--- config.mk ---
export PLATFORM = asap7
export DESIGN_NAME = axi4lite_regbank_slave_flat
export DESIGN_NICKNAME = d
export VERILOG_FILES = /design/src/rtl/axi4lite_pkg.sv /design/src/rtl/axi4lite_if.sv /design/src/rtl/axi4lite_wr_join.sv /design/src/rtl/axi4lite_regbank_slave.sv /design/src/flat_wrapper.sv
export SDC_FILE = /design/constraint.sdc
export NUM_CORES = 1
export LEC_CHECK = 0
export BUFFER_PORTS_ARGS = -buffer_cell BUFx2_ASAP7_75t_R
export CAP_MARGIN = 10
export CORE_UTILIZATION = 40
export CORNER = WC
export DETAILED_ROUTE_END_ITERATION = 8
export PLACE_DENSITY = 0.67
export SYNTH_ARGS = -nofsm -noshare
export SYNTH_HDL_FRONTEND = slang
export SYNTH_SLANG_ARGS = --single-unit
--- constraint.sdc ---
# times in ps, capacitances in fF
create_clock -name clk -period 1090 [get_ports clk]
set_input_delay 327 -clock clk [delete_from_list [all_inputs] [get_ports clk]]
set_output_delay 327 -clock clk [all_outputs]
set_load 5 [all_outputs]
--- src/rtl/axi4lite_pkg.sv ---
// Shared AXI4-Lite definitions for the master and the register-bank slave.
// Response codes, response type and write-join state encoding.
package axi4lite_pkg;

   typedef logic [1:0] resp_t;

   localparam resp_t RESP_OKAY   = 2'b00;
   localparam resp_t RESP_SLVERR = 2'b10;

   typedef enum logic [1:0] {
      JOIN_IDLE = 2'd0,
      JOIN_AW   = 2'd1,
      JOIN_W    = 2'd2
   } join_state_t;

endpackage

--- src/rtl/axi4lite_if.sv ---
// AXI4-Lite bus bundle between master and register-bank slave.
// Signal names follow the slave-side view.
interface axi4lite_if #(
   parameter int ADDR_WIDTH = 2,
   parameter int DATA_WIDTH = 8
);
   import axi4lite_pkg::*;

   logic [ADDR_WIDTH-1:0]   s_awaddr;
   logic                    s_awvalid;
   logic                    s_awready;
   logic [DATA_WIDTH-1:0]   s_wdata;
   logic [DATA_WIDTH/8-1:0] s_wstrb;
   logic                    s_wvalid;
   logic                    s_wready;
   resp_t                   s_bresp;
   logic                    s_bvalid;
   logic                    s_bready;
   logic [ADDR_WIDTH-1:0]   s_araddr;
   logic                    s_arvalid;
   logic                    s_arready;
   logic [DATA_WIDTH-1:0]   s_rdata;
   resp_t                   s_rresp;
   logic                    s_rvalid;
   logic                    s_rready;

   modport master (
      output s_awaddr, s_awvalid, input s_awready,
      output s_wdata, s_wstrb, s_wvalid, input s_wready,
      input s_bresp, s_bvalid, output s_bready,
      output s_araddr, s_arvalid, input s_arready,
      input s_rdata, s_rresp, s_rvalid, output s_rready
   );

   modport slave (
      input s_awaddr, s_awvalid, output s_awready,
      input s_wdata, s_wstrb, s_wvalid, output s_wready,
      output s_bresp, s_bvalid, input s_bready,
      input s_araddr, s_arvalid, output s_arready,
      output s_rdata, s_rresp, s_rvalid, input s_rready
   );

endinterface

--- src/rtl/axi4lite_wr_join.sv ---
// Joins independently arriving AW and W beats into one write commit.
// A beat that arrives first is held until its partner shows up.
module axi4lite_wr_join
   import axi4lite_pkg::*;
#(
   parameter int ADDR_WIDTH = 2,
   parameter int DATA_WIDTH = 8
) (
   input  logic                    clk,
   input  logic                    rst_n,
   input  logic                    ready_en,
   input  logic                    bvalid,
   input  logic [ADDR_WIDTH-1:0]   awaddr,
   input  logic                    awvalid,
   output logic                    awready,
   input  logic [DATA_WIDTH-1:0]   wdata,
   input  logic [DATA_WIDTH/8-1:0] wstrb,
   input  logic                    wvalid,
   output logic                    wready,
   output logic                    commit,
   output logic [ADDR_WIDTH-1:0]   addr,
   output logic [DATA_WIDTH-1:0]   data,
   output logic [DATA_WIDTH/8-1:0] strb
);

   join_state_t state_q, state_d;

   logic [ADDR_WIDTH-1:0]   addr_q;
   logic [DATA_WIDTH-1:0]   data_q;
   logic [DATA_WIDTH/8-1:0] strb_q;

   logic aw_held, w_held, aw_hs, w_hs;

   assign aw_held = (state_q == JOIN_AW);
   assign w_held  = (state_q == JOIN_W);

   assign awready = ready_en & ~aw_held & ~bvalid;
   assign wready  = ready_en & ~w_held & ~bvalid;

   assign aw_hs = awvalid & awready;
   assign w_hs  = wvalid & wready;

   assign commit = (aw_held | aw_hs) & (w_held | w_hs);

   assign addr = aw_held ? addr_q : awaddr;
   assign data = w_held ? data_q : wdata;
   assign strb = w_held ? strb_q : wstrb;

   always_ff @(posedge clk or negedge rst_n) begin
      if (!rst_n) state_q <= JOIN_IDLE;
      else        state_q <= state_d;
   end

   always_comb begin
      state_d = state_q;
      unique case (state_q)
         JOIN_IDLE: begin
            if (aw_hs && !w_hs)      state_d = JOIN_AW;
            else if (w_hs && !aw_hs) state_d = JOIN_W;
         end
         JOIN_AW: if (w_hs)  state_d = JOIN_IDLE;
         JOIN_W:  if (aw_hs) state_d = JOIN_IDLE;
         default: state_d = JOIN_IDLE;
      endcase
   end

   always_ff @(posedge clk or negedge rst_n) begin
      if (!rst_n) begin
         addr_q <= '0;
         data_q <= '0;
         strb_q <= '0;
      end else begin
         if (aw_hs) addr_q <= awaddr;
         if (w_hs) begin
            data_q <= wdata;
            strb_q <= wstrb;
         end
      end
   end

endmodule

--- src/rtl/axi4lite_regbank_slave.sv ---
// AXI4-Lite slave register bank; the top index is a read-only write counter.
// Registers are exported flat on regs_out.
module axi4lite_regbank_slave
   import axi4lite_pkg::*;
#(
   parameter int ADDR_WIDTH = 2,
   parameter int DATA_WIDTH = 8
) (
   input  logic clk,
   input  logic rst_n,
   axi4lite_if.slave bus,
   output logic [(2**ADDR_WIDTH)*DATA_WIDTH-1:0] regs_out
);

   localparam int N  = 2**ADDR_WIDTH;
   localparam int NB = DATA_WIDTH/8;
   localparam logic [ADDR_WIDTH-1:0] RO_IDX = '1;

   logic                  ready_en;
   logic [DATA_WIDTH-1:0] regs [N];

   logic                  commit;
   logic [ADDR_WIDTH-1:0] w_addr;
   logic [DATA_WIDTH-1:0] w_data;
   logic [NB-1:0]         w_strb;
   logic                  ro_hit;

   logic                  bvalid;
   resp_t                 bresp;
   logic                  rvalid;
   logic [DATA_WIDTH-1:0] rdata;
   resp_t                 rresp;
   logic                  arready;
   logic                  ar_hs;

   always_ff @(posedge clk or negedge rst_n) begin
      if (!rst_n) ready_en <= 1'b0;
      else        ready_en <= 1'b1;
   end

   axi4lite_wr_join #(
      .ADDR_WIDTH (ADDR_WIDTH),
      .DATA_WIDTH (DATA_WIDTH)
   ) u_join (
      .clk      (clk),
      .rst_n    (rst_n),
      .ready_en (ready_en),
      .bvalid   (bvalid),
      .awaddr   (bus.s_awaddr),
      .awvalid  (bus.s_awvalid),
      .awready  (bus.s_awready),
      .wdata    (bus.s_wdata),
      .wstrb    (bus.s_wstrb),
      .wvalid   (bus.s_wvalid),
      .wready   (bus.s_wready),
      .commit   (commit),
      .addr     (w_addr),
      .data     (w_data),
      .strb     (w_strb)
   );

   assign ro_hit = (w_addr == RO_IDX);

   // Counter lives in the top slot; writes aimed at it are rejected
   always_ff @(posedge clk or negedge rst_n) begin
      if (!rst_n) begin
         for (int i = 0; i < N; i++) regs[i] <= '0;
      end else if (commit && !ro_hit) begin
         for (int i = 0; i < N-1; i++) begin
            if (w_addr == ADDR_WIDTH'(i)) begin
               for (int b = 0; b < NB; b++) begin
                  if (w_strb[b]) regs[i][b*8 +: 8] <= w_data[b*8 +: 8];
               end
            end
         end
         regs[N-1] <= regs[N-1] + DATA_WIDTH'(1);
      end
   end

   always_ff @(posedge clk or negedge rst_n) begin
      if (!rst_n) begin
         bvalid <= 1'b0;
         bresp  <= RESP_OKAY;
      end else if (commit) begin
         bvalid <= 1'b1;
         bresp  <= ro_hit ? RESP_SLVERR : RESP_OKAY;
      end else if (bvalid && bus.s_bready) begin
         bvalid <= 1'b0;
      end
   end

   assign arready = ready_en & ~rvalid;
   assign ar_hs   = bus.s_arvalid & arready;

   always_ff @(posedge clk or negedge rst_n) begin
      if (!rst_n) begin
         rvalid <= 1'b0;
         rdata  <= '0;
         rresp  <= RESP_OKAY;
      end else if (ar_hs) begin
         rvalid <= 1'b1;
         rdata  <= regs[bus.s_araddr];
         rresp  <= RESP_OKAY;
      end else if (rvalid && bus.s_rready) begin
         rvalid <= 1'b0;
      end
   end

   assign bus.s_bvalid  = bvalid;
   assign bus.s_bresp   = bresp;
   assign bus.s_arready = arready;
   assign bus.s_rvalid  = rvalid;
   assign bus.s_rdata   = rdata;
   assign bus.s_rresp   = rresp;

   always_comb begin
      regs_out = '0;
      for (int i = 0; i < N; i++) regs_out[i*DATA_WIDTH +: DATA_WIDTH] = regs[i];
   end

endmodule

--- src/flat_wrapper.sv ---
// flat-port wrapper written by rule: the top's interface ports become plain ports
module axi4lite_regbank_slave_flat import axi4lite_pkg::*;
#(
   parameter int ADDR_WIDTH = 2,
   parameter int DATA_WIDTH = 8
)
  (clk, rst_n, regs_out, bus_s_awaddr, bus_s_awvalid, bus_s_awready, bus_s_wdata, bus_s_wstrb, bus_s_wvalid, bus_s_wready, bus_s_bresp, bus_s_bvalid, bus_s_bready, bus_s_araddr, bus_s_arvalid, bus_s_arready, bus_s_rdata, bus_s_rresp, bus_s_rvalid, bus_s_rready);
  axi4lite_if #(.ADDR_WIDTH(ADDR_WIDTH), .DATA_WIDTH(DATA_WIDTH)) bus_i ();
  input  logic clk;
  input  logic rst_n;
  output logic [(2**ADDR_WIDTH)*DATA_WIDTH-1:0] regs_out;
  input wire logic [$bits(bus_i.s_awaddr)-1:0] bus_s_awaddr;
  input wire logic [$bits(bus_i.s_awvalid)-1:0] bus_s_awvalid;
  output wire logic [$bits(bus_i.s_awready)-1:0] bus_s_awready;
  input wire logic [$bits(bus_i.s_wdata)-1:0] bus_s_wdata;
  input wire logic [$bits(bus_i.s_wstrb)-1:0] bus_s_wstrb;
  input wire logic [$bits(bus_i.s_wvalid)-1:0] bus_s_wvalid;
  output wire logic [$bits(bus_i.s_wready)-1:0] bus_s_wready;
  output wire logic [$bits(bus_i.s_bresp)-1:0] bus_s_bresp;
  output wire logic [$bits(bus_i.s_bvalid)-1:0] bus_s_bvalid;
  input wire logic [$bits(bus_i.s_bready)-1:0] bus_s_bready;
  input wire logic [$bits(bus_i.s_araddr)-1:0] bus_s_araddr;
  input wire logic [$bits(bus_i.s_arvalid)-1:0] bus_s_arvalid;
  output wire logic [$bits(bus_i.s_arready)-1:0] bus_s_arready;
  output wire logic [$bits(bus_i.s_rdata)-1:0] bus_s_rdata;
  output wire logic [$bits(bus_i.s_rresp)-1:0] bus_s_rresp;
  output wire logic [$bits(bus_i.s_rvalid)-1:0] bus_s_rvalid;
  input wire logic [$bits(bus_i.s_rready)-1:0] bus_s_rready;
  assign bus_i.s_awaddr = bus_s_awaddr;
  assign bus_i.s_awvalid = bus_s_awvalid;
  assign bus_s_awready = bus_i.s_awready;
  assign bus_i.s_wdata = bus_s_wdata;
  assign bus_i.s_wstrb = bus_s_wstrb;
  assign bus_i.s_wvalid = bus_s_wvalid;
  assign bus_s_wready = bus_i.s_wready;
  assign bus_s_bresp = bus_i.s_bresp;
  assign bus_s_bvalid = bus_i.s_bvalid;
  assign bus_i.s_bready = bus_s_bready;
  assign bus_i.s_araddr = bus_s_araddr;
  assign bus_i.s_arvalid = bus_s_arvalid;
  assign bus_s_arready = bus_i.s_arready;
  assign bus_s_rdata = bus_i.s_rdata;
  assign bus_s_rresp = bus_i.s_rresp;
  assign bus_s_rvalid = bus_i.s_rvalid;
  assign bus_i.s_rready = bus_s_rready;
  axi4lite_regbank_slave #(.ADDR_WIDTH(ADDR_WIDTH), .DATA_WIDTH(DATA_WIDTH)) u_core (.clk(clk), .rst_n(rst_n), .bus(bus_i), .regs_out(regs_out));
endmodule
==> out/results.txt, run 1 <==
0 antenna diodes ended up in the layout. Class of the most critical hold timing path: reg2reg. The number of clock buffers inserted by TritonCTS is 9. The die outline width came out at 12.7 um. In this run the tool buffered the top-level ports with 65 buffer cells. The cell depth of the worst flop-to-flop path is 6.

Fill cells in the final layout number 640. The run gives 47.3% as the fraction of the yosys area taken by sequential cells. The critical path contains buffers and inverters numbering 2 combined. Hold repair after CTS inserted 0 buffers.

The tools report the number of iterations in the first detailed-routing pass as 2. Along the worst path, the maximum fanout reaches 13. The synthesis-to-layout area growth is 21.0%, and the number of top-level pins is 69. The fraction of synthesis flops using an asynchronous set or reset pin came out at 100%. In this run the critical register-to-register path is captured at u_core.regs_out[19]. For the setup total negative slack, the log shows 0 ps. Startpoint of the lowest-slack hold path: u_core.regs_out[12].

The number of max-cap violations is 0. The detail route stage leaves a number of antenna-violating nets equal to 0. Clock latency on the worst-skew pair, taken at its later pin, is 88 ps.

Number of vias per cell after detailed routing: 6.18. The logs give 0 for the final setup violation count and 5.61 ps for the clock skew after layout. Dividing the final minimum period by the clock period gives 68.9%. The worst-case IR drop observed on VDD is 2110 uV.

After the last flow step, the layout net total stands at 465. The largest buffer count on any clock path came out at 2. Wires add up to 897 um. For the post-detailed-placement half-perimeter wirelength, the log shows 701 um. Post-synthesis instance total: 325. The tools report the startpoint type of the worst setup path as a register. Slowest cell on the critical path: DFFASRHQNx1.

The number of hold-slack violations in the final timing report came out at 0. The die covers 161 um^2. After global routing the overflow that remains totals 0. Traced cell by cell, the critical path runs through INVx2 -> NAND2x1 -> AND2x2 -> BUFx2. The pin count of the biggest net entering global routing is 58, and the total global-route track usage is 7.00%. The worst setup path is captured at an output pin.

Buffers added to address setup during post-CTS repair amount to 0. For the global placer's final weighted congestion, the log shows 0.562. At the pin with the least slew margin, the transition time is 269 ps. By area the synthesized netlist is led by DFFASRHQNx1, AOI21x1, AND4x1.

Routed length per instance: 1.71 um. The biggest cell delay along the critical path is 154 ps, and the normalized max-slew margin is 15.8%. The critical path crosses 4 cells after its start point. In the routed design, unresolved DRC markers number 0. Setup repair after global routing left no endpoint under its margin. The register bit count reported by yosys was 57. The library cell with the largest summed area after synthesis was DFFASRHQNx1. For this configuration, the core starts out at a cell density of 40.8%. The launch point of the worst reg-to-reg path is u_core.u_join.state_q[1].

In this run the cell area of the synthesized design comes to 45.7 um^2. For the number of global-route vias before repair, the log shows 3,036. The number of sinks handled by clock tree synthesis was 57. The global-route wire length before repair was 1470 um.

The core region is 112 um^2. The top cell type's share of synthesized area came out at 47.3%. The flow ran to the end, and the final reports show no timing, DRC or antenna violations.

The logs give 424 ps for the worst endpoint data arrival time and 0 for the count of instances resized after the clock tree is built. The count of yosys warnings during synthesis was 1; the via count was 3,242. The most critical setup path has its endpoint at bus_s_wready. In this run the worst setup path begins at u_core.u_join.state_q[1].

The smallest clock period supported by the final layout is computed as 751 ps. Cells with a size suffix above 1 make up 30.6% of the layout. After synthesis, the netlist uses 27 different library cells.

CTS built an H-tree with a depth of 3. The clock transition at the register clock pins on the worst setup and hold paths after CTS is 29 ps, and the highest clock rate is 1330 MHz. The kind of critical path was reg2out. For the max-slew violation total from the final report, the log shows 0.

CTS placed an instance of BUFx4 at the clock tree root. Measured on the finished design, the core utilization comes to 49.4%. The floorplan has 39 rows. The tools report the data required time of the critical path as 763 ps. Summed over all cells, the static leakage comes to 468 nW. Among all flip-flop cells after synthesis, the most frequent one is DFFASRHQNx1.

TritonCTS built the clock tree. For the DRC violation total after the first TritonRoute iteration, the log shows 30. Broken down by cell family, the worst path's largest delay share belongs to flip-flops. Across all register-to-register paths, the minimum setup slack is 519 ps.

In this run the power density over the cells is 4670 mW/mm^2. In this run the mean area of a mapped cell was 0.141 um^2. The die is 12.7 um tall.
-- worst min path at each step --
stage	to	cells after the start	slack, ps
4_1_cts	u_core.regs_out[8]	1	85
5_1_grt	u_core.bus.s_bresp[1]	1	88
2_1_floorplan	u_core.regs_out[0]	1	81
6_report	u_core.regs_out[12]	1	84
3_5_place_dp	u_core.regs_out[8]	1	85
3_3_place_gp	u_core.bus.s_bresp[1]	1	85
-- metrics by stage --
step	setup WS, ps	hold slack, ps	total power, W	area [um^2]	std cells
2_1_floorplan	461	81.1	0.000203	48.3	384
3_3_place_gp	382	84.6	0.000229	54.1	512
3_5_place_dp	375	85.3	0.000230	54.1	512
4_1_cts	335	85.1	0.000260	55.3	525
5_1_grt	316	88.1	0.000269	55.3	525
6_report	339	83.6	0.000258	55.3	525
-- cells in the final DEF, fill, tap and decap left out --
master       count
AND2x2           5
NAND3x1          2
OR4x1            4
OR3x1           21
INVx3            1
NAND2x1         21
TIELOx1          3
AND4x1          24
TIEHIx1         58
OA211x2         18
INVx1           56
BUFx3            1
DFFASRHQNx1     57
INVx2            3
OA21x2          23
AO21x1          11
BUFx4            9
AND3x1           4
OR5x1            3
AOI21x1         28
AOI221x1         1
XNOR2x1          2
XNOR2x2          6
OR2x2            2
NOR2x1          11
BUFx2           68
OAI21x1          4
NAND3x2          1
-- synthesized netlist by cell type (all sizes together), types with 5 or more instances --
cell        n
AND2        5
AND4       24
NOR2       11
NAND2      21
AO21       11
OR3        21
DFFASRHQN  57
OA211      18
OA21       23
AOI21      28
INV        59
XNOR2       8
BUF        16
-- area by class of cell --
class / count / area (um^2) / area share, %
flip-flops and latches: 57 / 21.6 / 39.1
multi-input cells: 191 / 20.1 / 36.3
repair buffers: 66 / 4.83 / 8.73
tie cells: 61 / 2.67 / 4.83
inverters: 59 / 2.62 / 4.75
well taps: 78 / 2.27 / 4.11
clock buffers: 12 / 1.14 / 2.06
clock inverters: 1 / 0.0729 / 0.132
-- worst reg2reg max path, stage delays in order (launching register included) --
cell and delay [ps]:
DFFASRHQNx1 154, INVx2 65, OR5x1 85, OAI21x1 17
BUFx2 92, NAND3x1 91, AOI21x1 32
-- logic make-up (layout without fill, tap and decap cells) --
logic type | count (synthesis) | after routing | share of synthesized area [%]
other | 2 | 61 | 0.191
AND/OR/NAND/NOR | 98 | 98 | 20.6
XOR/XNOR | 8 | 8 | 2.87
flip-flops | 57 | 57 | 47.3
buffers and inverters | 75 | 138 | 8.58
AO/OA/AOI/OAI | 85 | 85 | 20.5
-- power breakdown --
group | leakage [nW] | internal, W | switching, W
Combinational | 297 | 0.0000496 | 0.0000771
Sequential | 151 | 0.0000801 | 0.0000211
Clock | 18.7 | 0.0000139 | 0.0000158
-- routing by layer --
layer | global-route usage [%] | vias to the layer above | routed length, um
M1 | - | 1271 | -
M2 | 16.1 | 1741 | 360
M3 | 13.2 | 200 | 415
M4 | 3.80 | 30 | 100
M5 | 1.44 | 0 | 20
M6 | 0 | 0 | 0
M7 | 0 | - | 0
-- registers in the layout, summed over array words and instances, names as in the netlist --
register               flops
u_core.ready_en            1
u_core.bus.s_rdata         8
u_core.bus.s_rvalid        1
u_core.u_join.data_q       8
u_core.regs_out           32
u_core.u_join.strb_q       1
u_core.u_join.state_q      2
u_core.u_join.addr_q       2
u_core.bus.s_bresp         1
u_core.bus.s_bvalid        1
Power figures use the tool's default switching activity.
==> run 2, diff against run 1 <==
==> constraint.sdc (replaced) <==
# times in ps, capacitances in fF
create_clock -name clk -period 750 [get_ports clk]
set_input_delay 225 -clock clk [delete_from_list [all_inputs] [get_ports clk]]
set_output_delay 225 -clock clk [all_outputs]
set_load 5 [all_outputs]
==> run 2 against run 1 <==
Compared with the run above: worst setup slack got worse by 240 ps; combinational power up 46%; critical path type unchanged; register-to-register slack worse by 310 ps; flip-flop and latch count stayed put; wire length increased by 3.5%; first-iteration DRC count grew 40%.
==> out/results.txt, run 2 (synthesis gave the netlist of run 1 again) <==
The library cell used most frequently in the layout, excluding fill and tap cells, is BUFx2. In this run the tightest slew margin relative to its limit is 11.3%. Entering global routing, the biggest net connects 58 pins.

The final standard cell utilization of the core was 49.9%. For the number of hold-slack violations in the final timing report, the log shows 0. For this run, the detailed router's first-pass iteration total came to 4.

Input and output buffers added on the ports amount to 65. The logs give 0 for the number of nets still failing antenna checks after routing and 162 ps for the pre-CTS setup slack. The kind of critical path was reg2out.

After layout, the design draws a total of 0.000390 W. The post-detailed-placement half-perimeter wirelength is 718 um. The number of vias per cell after detailed routing was 6.40.

The slowest stage of the critical path belongs to the cell DFFASRHQNx1. The tools report the clock skew after layout as 5.80 ps. The run finished with clean final reports.

The floorplan step defined a core boundary enclosing 112 um^2. The tree built by TritonCTS fans out to 57 sinks. The tool flagged a number of max-cap violations equal to 0.

For this block, wires on M2 add up to 379 um. Post-CTS repair changed the size of 0 cells. The run gives 69 as the number of top-level pins. Clock-pin slew was measured on the worst setup and hold paths at 31 ps. The critical path contains buffers and inverters numbering 2 combined. The data required time of the critical path came out at 525 ps.

The longest clock path from root to sink contains 2 buffers. The library cells used most frequently in the layout, excluding fill and tap cells, are BUFx2, TIEHIx1, DFFASRHQNx1. H-tree depth: 3. Summed over all cells, the static leakage comes to 480 nW.

The cell class contributing the biggest share of worst-path delay was flip-flops. The critical path goes through INVx2 -> NAND2x1 -> AND2x2 -> BUFx2. The fraction of layout cells with a size suffix above 1 is 31.0%, and the peak supply drop is 2420 uV. The final setup violation count was 0; the biggest fanout along the worst timing path was 13. For the routed wire length on M3, the log shows 420 um. At the pin with the least slew margin, the transition time is 284 ps. Across all setup checks in the final design, the least slack found is 94.4 ps. The total overflow left after global routing is 0. Setup repair after global routing left no endpoint under its margin. The setup total negative slack is 0 ps, and the flip-flop count of the largest register, all copies and words added is 32.

The run gives 9 as the number of clock buffers inserted by TritonCTS. The number of global-route vias before repair was 3,058. The worst setup path is captured at an output pin. The area growth from synthesis to layout is 22.2%. The path class of the tightest hold or removal check is reg2reg.

Data on the critical path arrives at its endpoint at 431 ps. Dividing the detail-routed wire length by the instance count gives 1.76 um. The floorplan step defined a die boundary enclosing 161 um^2. For this run, design rule violations remaining after detail routing come to 0. The first global-routing pass estimated 1490 um of wire. The floorplan row count is 39, and the via count is 3,371. Total global-route track usage: 7.10%. The detailed router used layers up to and including M5.

TritonCTS built the clock tree. For the max-slew violation total from the final report, the log shows 0. The number of setup buffers added after CTS is 0. The global placer's final weighted congestion was 0.530. In this run the power density over the cells is 6980 mW/mm^2.

The clock tree root buffer cell was BUFx4. The final worst-path cycle share works out to 87.4%. DRC violation total after the first TritonRoute iteration: 42. Die outline width: 12.7 um. The startpoint type of the worst setup path was a register. The initial utilization of the core area, before any placement, comes to 40.8%. In this design, the stage delay of the slowest critical-path cell is 155 ps. From bottom edge to top edge, the die measures 12.7 um. In the detailed route, the total length drawn on M4 is 105 um. The clock reaches the later pin of the worst-skew pair after 89 ps. The highest clock rate was 1530 MHz. 0 antenna diodes ended up in the layout.

The clock period could shrink to 656 ps. After clock tree synthesis, the flow added hold-fix buffers numbering 0. The final layout contains routed wiring with a total length of 928 um.

Number of nets in the final layout: 465.
run 2: worst paths after layout:
check,startpoint,endpoint,slack (ps),cells after the start
max,u_core.u_join.state_q[1],bus_s_wready,94,4
min,u_core.regs_out[0],u_core.regs_out[0],85,1
max reg2reg,u_core.u_join.state_q[1],u_core.regs_out[20],207,6
min reg2reg,u_core.regs_out[0],u_core.regs_out[0],85,1
max in group asynchronous,rst_n,u_core.regs_out[9],499,1
min in group asynchronous,rst_n,u_core.u_join.data_q[3],174,1
run 2: routing by layer:
metal	GRT usage [%]	vias up
M7	0	-
M6	0	0
M5	1.95	0
M4	2.50	31
M3	13.1	214
M2	17.5	1853
M1	-	1273
run 2: final cells by class:
class                   instances  area (um^2)
fillers                       638         56.2
flip-flops and latches         57         21.6
multi-input cells             191         20.1
repair buffers                 66         4.83
tie cells                      61         2.67
inverters                      59         2.62
well taps                      78         2.27
clock buffers                  12         1.50
clock inverters                 3        0.262
run 2: where the power goes:
| part | leakage, nW | switching (W) | internal [W] |
|---|---|---|---|
| clock | 30.9 | 0.0000267 | 0.0000307 |
| combinational | 297 | 0.000113 | 0.0000720 |
| sequential | 151 | 0.0000311 | 0.000116 |
run 2: per-stage QoR:
step | hold slack (ps) | cell area (um^2) | instances
after floorplan | 81.1 | 48.3 | 384
final | 84.7 | 55.8 | 527
after CTS | 85.2 | 55.8 | 527
after global routing | 87.0 | 55.8 | 527
after detailed placement | 85.6 | 54.1 | 512
after global placement | 84.7 | 54.1 | 512
==> run 3, diff against run 2 <==
==> constraint.sdc (replaced) <==
# times in ps, capacitances in fF
create_clock -name clk -period 670 [get_ports clk]
set_input_delay 201 -clock clk [delete_from_list [all_inputs] [get_ports clk]]
set_output_delay 201 -clock clk [all_outputs]
set_load 5 [all_outputs]
==> run 3 against run 2 <==
Compared with the run above: largest cell class unchanged; flip-flop and latch count is the same; cell area is 1.2% higher; critical endpoint unchanged; power grew 16%; clock skew rose by 0.12 ps; core utilization increased by 0.60 points; highest routed layer unchanged; sequential power grew 9.5%; critical path type unchanged; largest power group unchanged.
==> out/results.txt, run 3 (synthesis gave the netlist of run 1 again) <==
The synthesis-to-layout area growth came out at 23.7%. In the layout the commonest cells are BUFx2, TIEHIx1, DFFASRHQNx1. Routability-driven placement finished with a final weighted congestion of 0.535. Cell class contributing the biggest share of worst-path delay: flip-flops.

In this run the tightest slew margin relative to its limit is 31.0%. Wire segments on M3 add up to 428 um in the final route. The sum of buffers and inverters on the critical path was 2.

After the first detailed-routing iteration, the DRC count stood at 45. For this design the static power due to leakage is 493 nW. The later pin in the worst-skew pair is clocked with a latency of 88 ps. The tools report the multi-input combinational cell area as 20.1 um^2. Number of global-route vias before repair: 3,022.

Summed over all layers, the routed wires come to 922 um. For the number of hold-slack violations in the final timing report, the log shows 0. The number of vias per cell after detailed routing works out to 6.27. The setup path with the least slack is of type reg2out. Among all stages on the critical path, the largest delay is contributed by DFFASRHQNx1.

Setup repair after global routing left no endpoint under its margin. The setup total negative slack was 0 ps; the final worst-path cycle share was 82.8%. For the final database, setup skew stands at 5.92 ps.

Height of the die: 12.7 um. Hold is met by 84.4 ps. The number of antenna diodes in the final layout is 0. For the pin with the worst max-slew slack, the measured transition is 221 ps. TritonCTS built the clock tree. For the number of nets still failing antenna checks after routing, the log shows 0. The worst hold path begins at u_core.regs_out[10]. The H-tree depth was 3; the register area was 21.6 um^2. Number of sinks handled by clock tree synthesis: 57.

The tool flagged a number of max-cap violations equal to 0. The max-slew violation total from the final report was 0. The count of hold-fix buffers inserted at cts is 0. The power density normalized to cell area was 7980 mW/mm^2. In the detailed route, the total length drawn on M4 is 97 um. Setup violations remaining at the end of the flow were counted as 0. The logs give 39 for the floorplan row count and 0 for the total global routing overflow. In the final design database the tool counted 468 nets.

For the standard cell core area, the log shows 112 um^2. The tree is rooted in a BUFx4. The die outline width is 12.7 um, and the biggest cell delay along the critical path is 102 ps. IR analysis of the VDD net gives a maximum drop of 3240 uV. The number of filler cells placed in the layout is 623. The clock passes through at most 2 buffers. After detailed routing, the average wire length per cell comes to 1.74 um. In this run the post-CTS setup repair buffer count came out at 0. Along the worst path, the maximum fanout reaches 11. After detailed routing, the wire length on M2 is 373 um. The post-detailed-placement half-perimeter wirelength is 719 um.

During placement, the flow inserted port buffers numbering 65. The time the final worst path needs with I/O delays and setup is 555 ps. The count of unresolved DRC violations after routing came out at 0. Once the floorplan was initialized, standard cells occupied 40.8% of the core. In this run, CTS created clock tree buffers numbering 9. Entering global routing, the biggest net connects 48 pins. The first TritonRoute pass finished after 2 iterations. Clock-pin slew was measured on the worst setup and hold paths at 31 ps.

Tracing the worst setup path back leads to its startpoint at u_core.u_join.state_q[0]. The worst setup path is launched from a register. Leaving out fill and tap cells, the most frequent cell in the layout is BUFx2. The fraction of layout cells with a size suffix above 1 was 31.6%.

The most prevalent standard cell on the critical path was BUFx2. Across every metal layer, demand over resource in global routing totals 7.13%. The die covers 161 um^2. The number of gates resized after CTS was 0.

Detailed routing inserted a total of 3,331 vias. Walking the worst path, the cells encountered are BUFx2 -> NAND2x1 -> AND2x2 -> BUFx2. Data on the critical path is required at its endpoint by 469 ps. The global-route wire length before repair came out at 1490 um. The run finished with clean final reports. In this run the worst hold path is classified as reg2reg. Launch point of the worst reg-to-reg path: u_core.u_join.state_q[1]. The worst endpoint data arrival time was 354 ps; the highest clock rate was 1800 MHz. The flip-flop count of the largest register, all copies and words added is 32, and the number of top-level pins is 69. The critical path capture point type is an output pin.
run 3: changes by cell type in the layout (fill, tap and decap cells not counted), sizes merged:
cell  before  now
BUF       78   84
INV       62   60
run 3: worst paths after layout:
path / endpoint / slack, ps / cells past startpoint
worst max register to register: u_core.regs_out[5] / 178 / 6
min in group asynchronous: u_core.u_join.data_q[2] / 143 / 1
worst min-delay path: u_core.regs_out[10] / 84 / 1
max in group asynchronous: u_core.bus.s_bresp[1] / 369 / 2
worst max-delay path: bus_s_wready / 115 / 4
worst min register to register: u_core.regs_out[10] / 84 / 1
run 3: layout make-up:
| cell class | instances | area share (%) |
|---|---|---|
| clock buffer | 15 | 3.74 |
| clock inverter | 1 | 0.181 |
| inverter | 59 | 4.64 |
| multi-input combinational | 191 | 35.5 |
| sequential | 57 | 38.2 |
| tap | 78 | 4.02 |
| tie | 61 | 4.72 |
| timing repair buffer | 69 | 8.93 |
run 3: where the power goes:
group / total (W) / leakage [nW] / internal [W] / switching (W)
Sequential: 0.000161 / 151 / 0.000130 / 0.0000303
Combinational: 0.000213 / 300 / 0.0000816 / 0.000131
Clock: 0.0000775 / 41.1 / 0.0000478 / 0.0000296
Total: 0.000451 / 493 / 0.000259 / 0.000191
run 3: stage by stage:
stage / total power [W] / util (%) / instances / setup slack (ps) / instance area, um^2
after global routing: 0.000467 / 50.4 / 531 / 103 / 56.5
after floorplan: 0.000330 / - / 384 / 167 / 48.3
after CTS: 0.000453 / 50.4 / 531 / 112 / 56.5
after global placement: 0.000374 / 48.5 / 515 / 97.2 / 54.3
after detailed placement: 0.000377 / 48.5 / 515 / 91.3 / 54.3
final: 0.000451 / 50.4 / 531 / 115 / 56.5
run 3: per-layer routing:
metal  track usage (%)  share of wire [%]  vias up
M7                   0                  0        -
M5                2.00                2.4        0
M1                   -                  -     1280
M2                16.9                 40     1823
M6                   0                  0        0
M4                3.09                 11       35
M3                13.2                 46      193
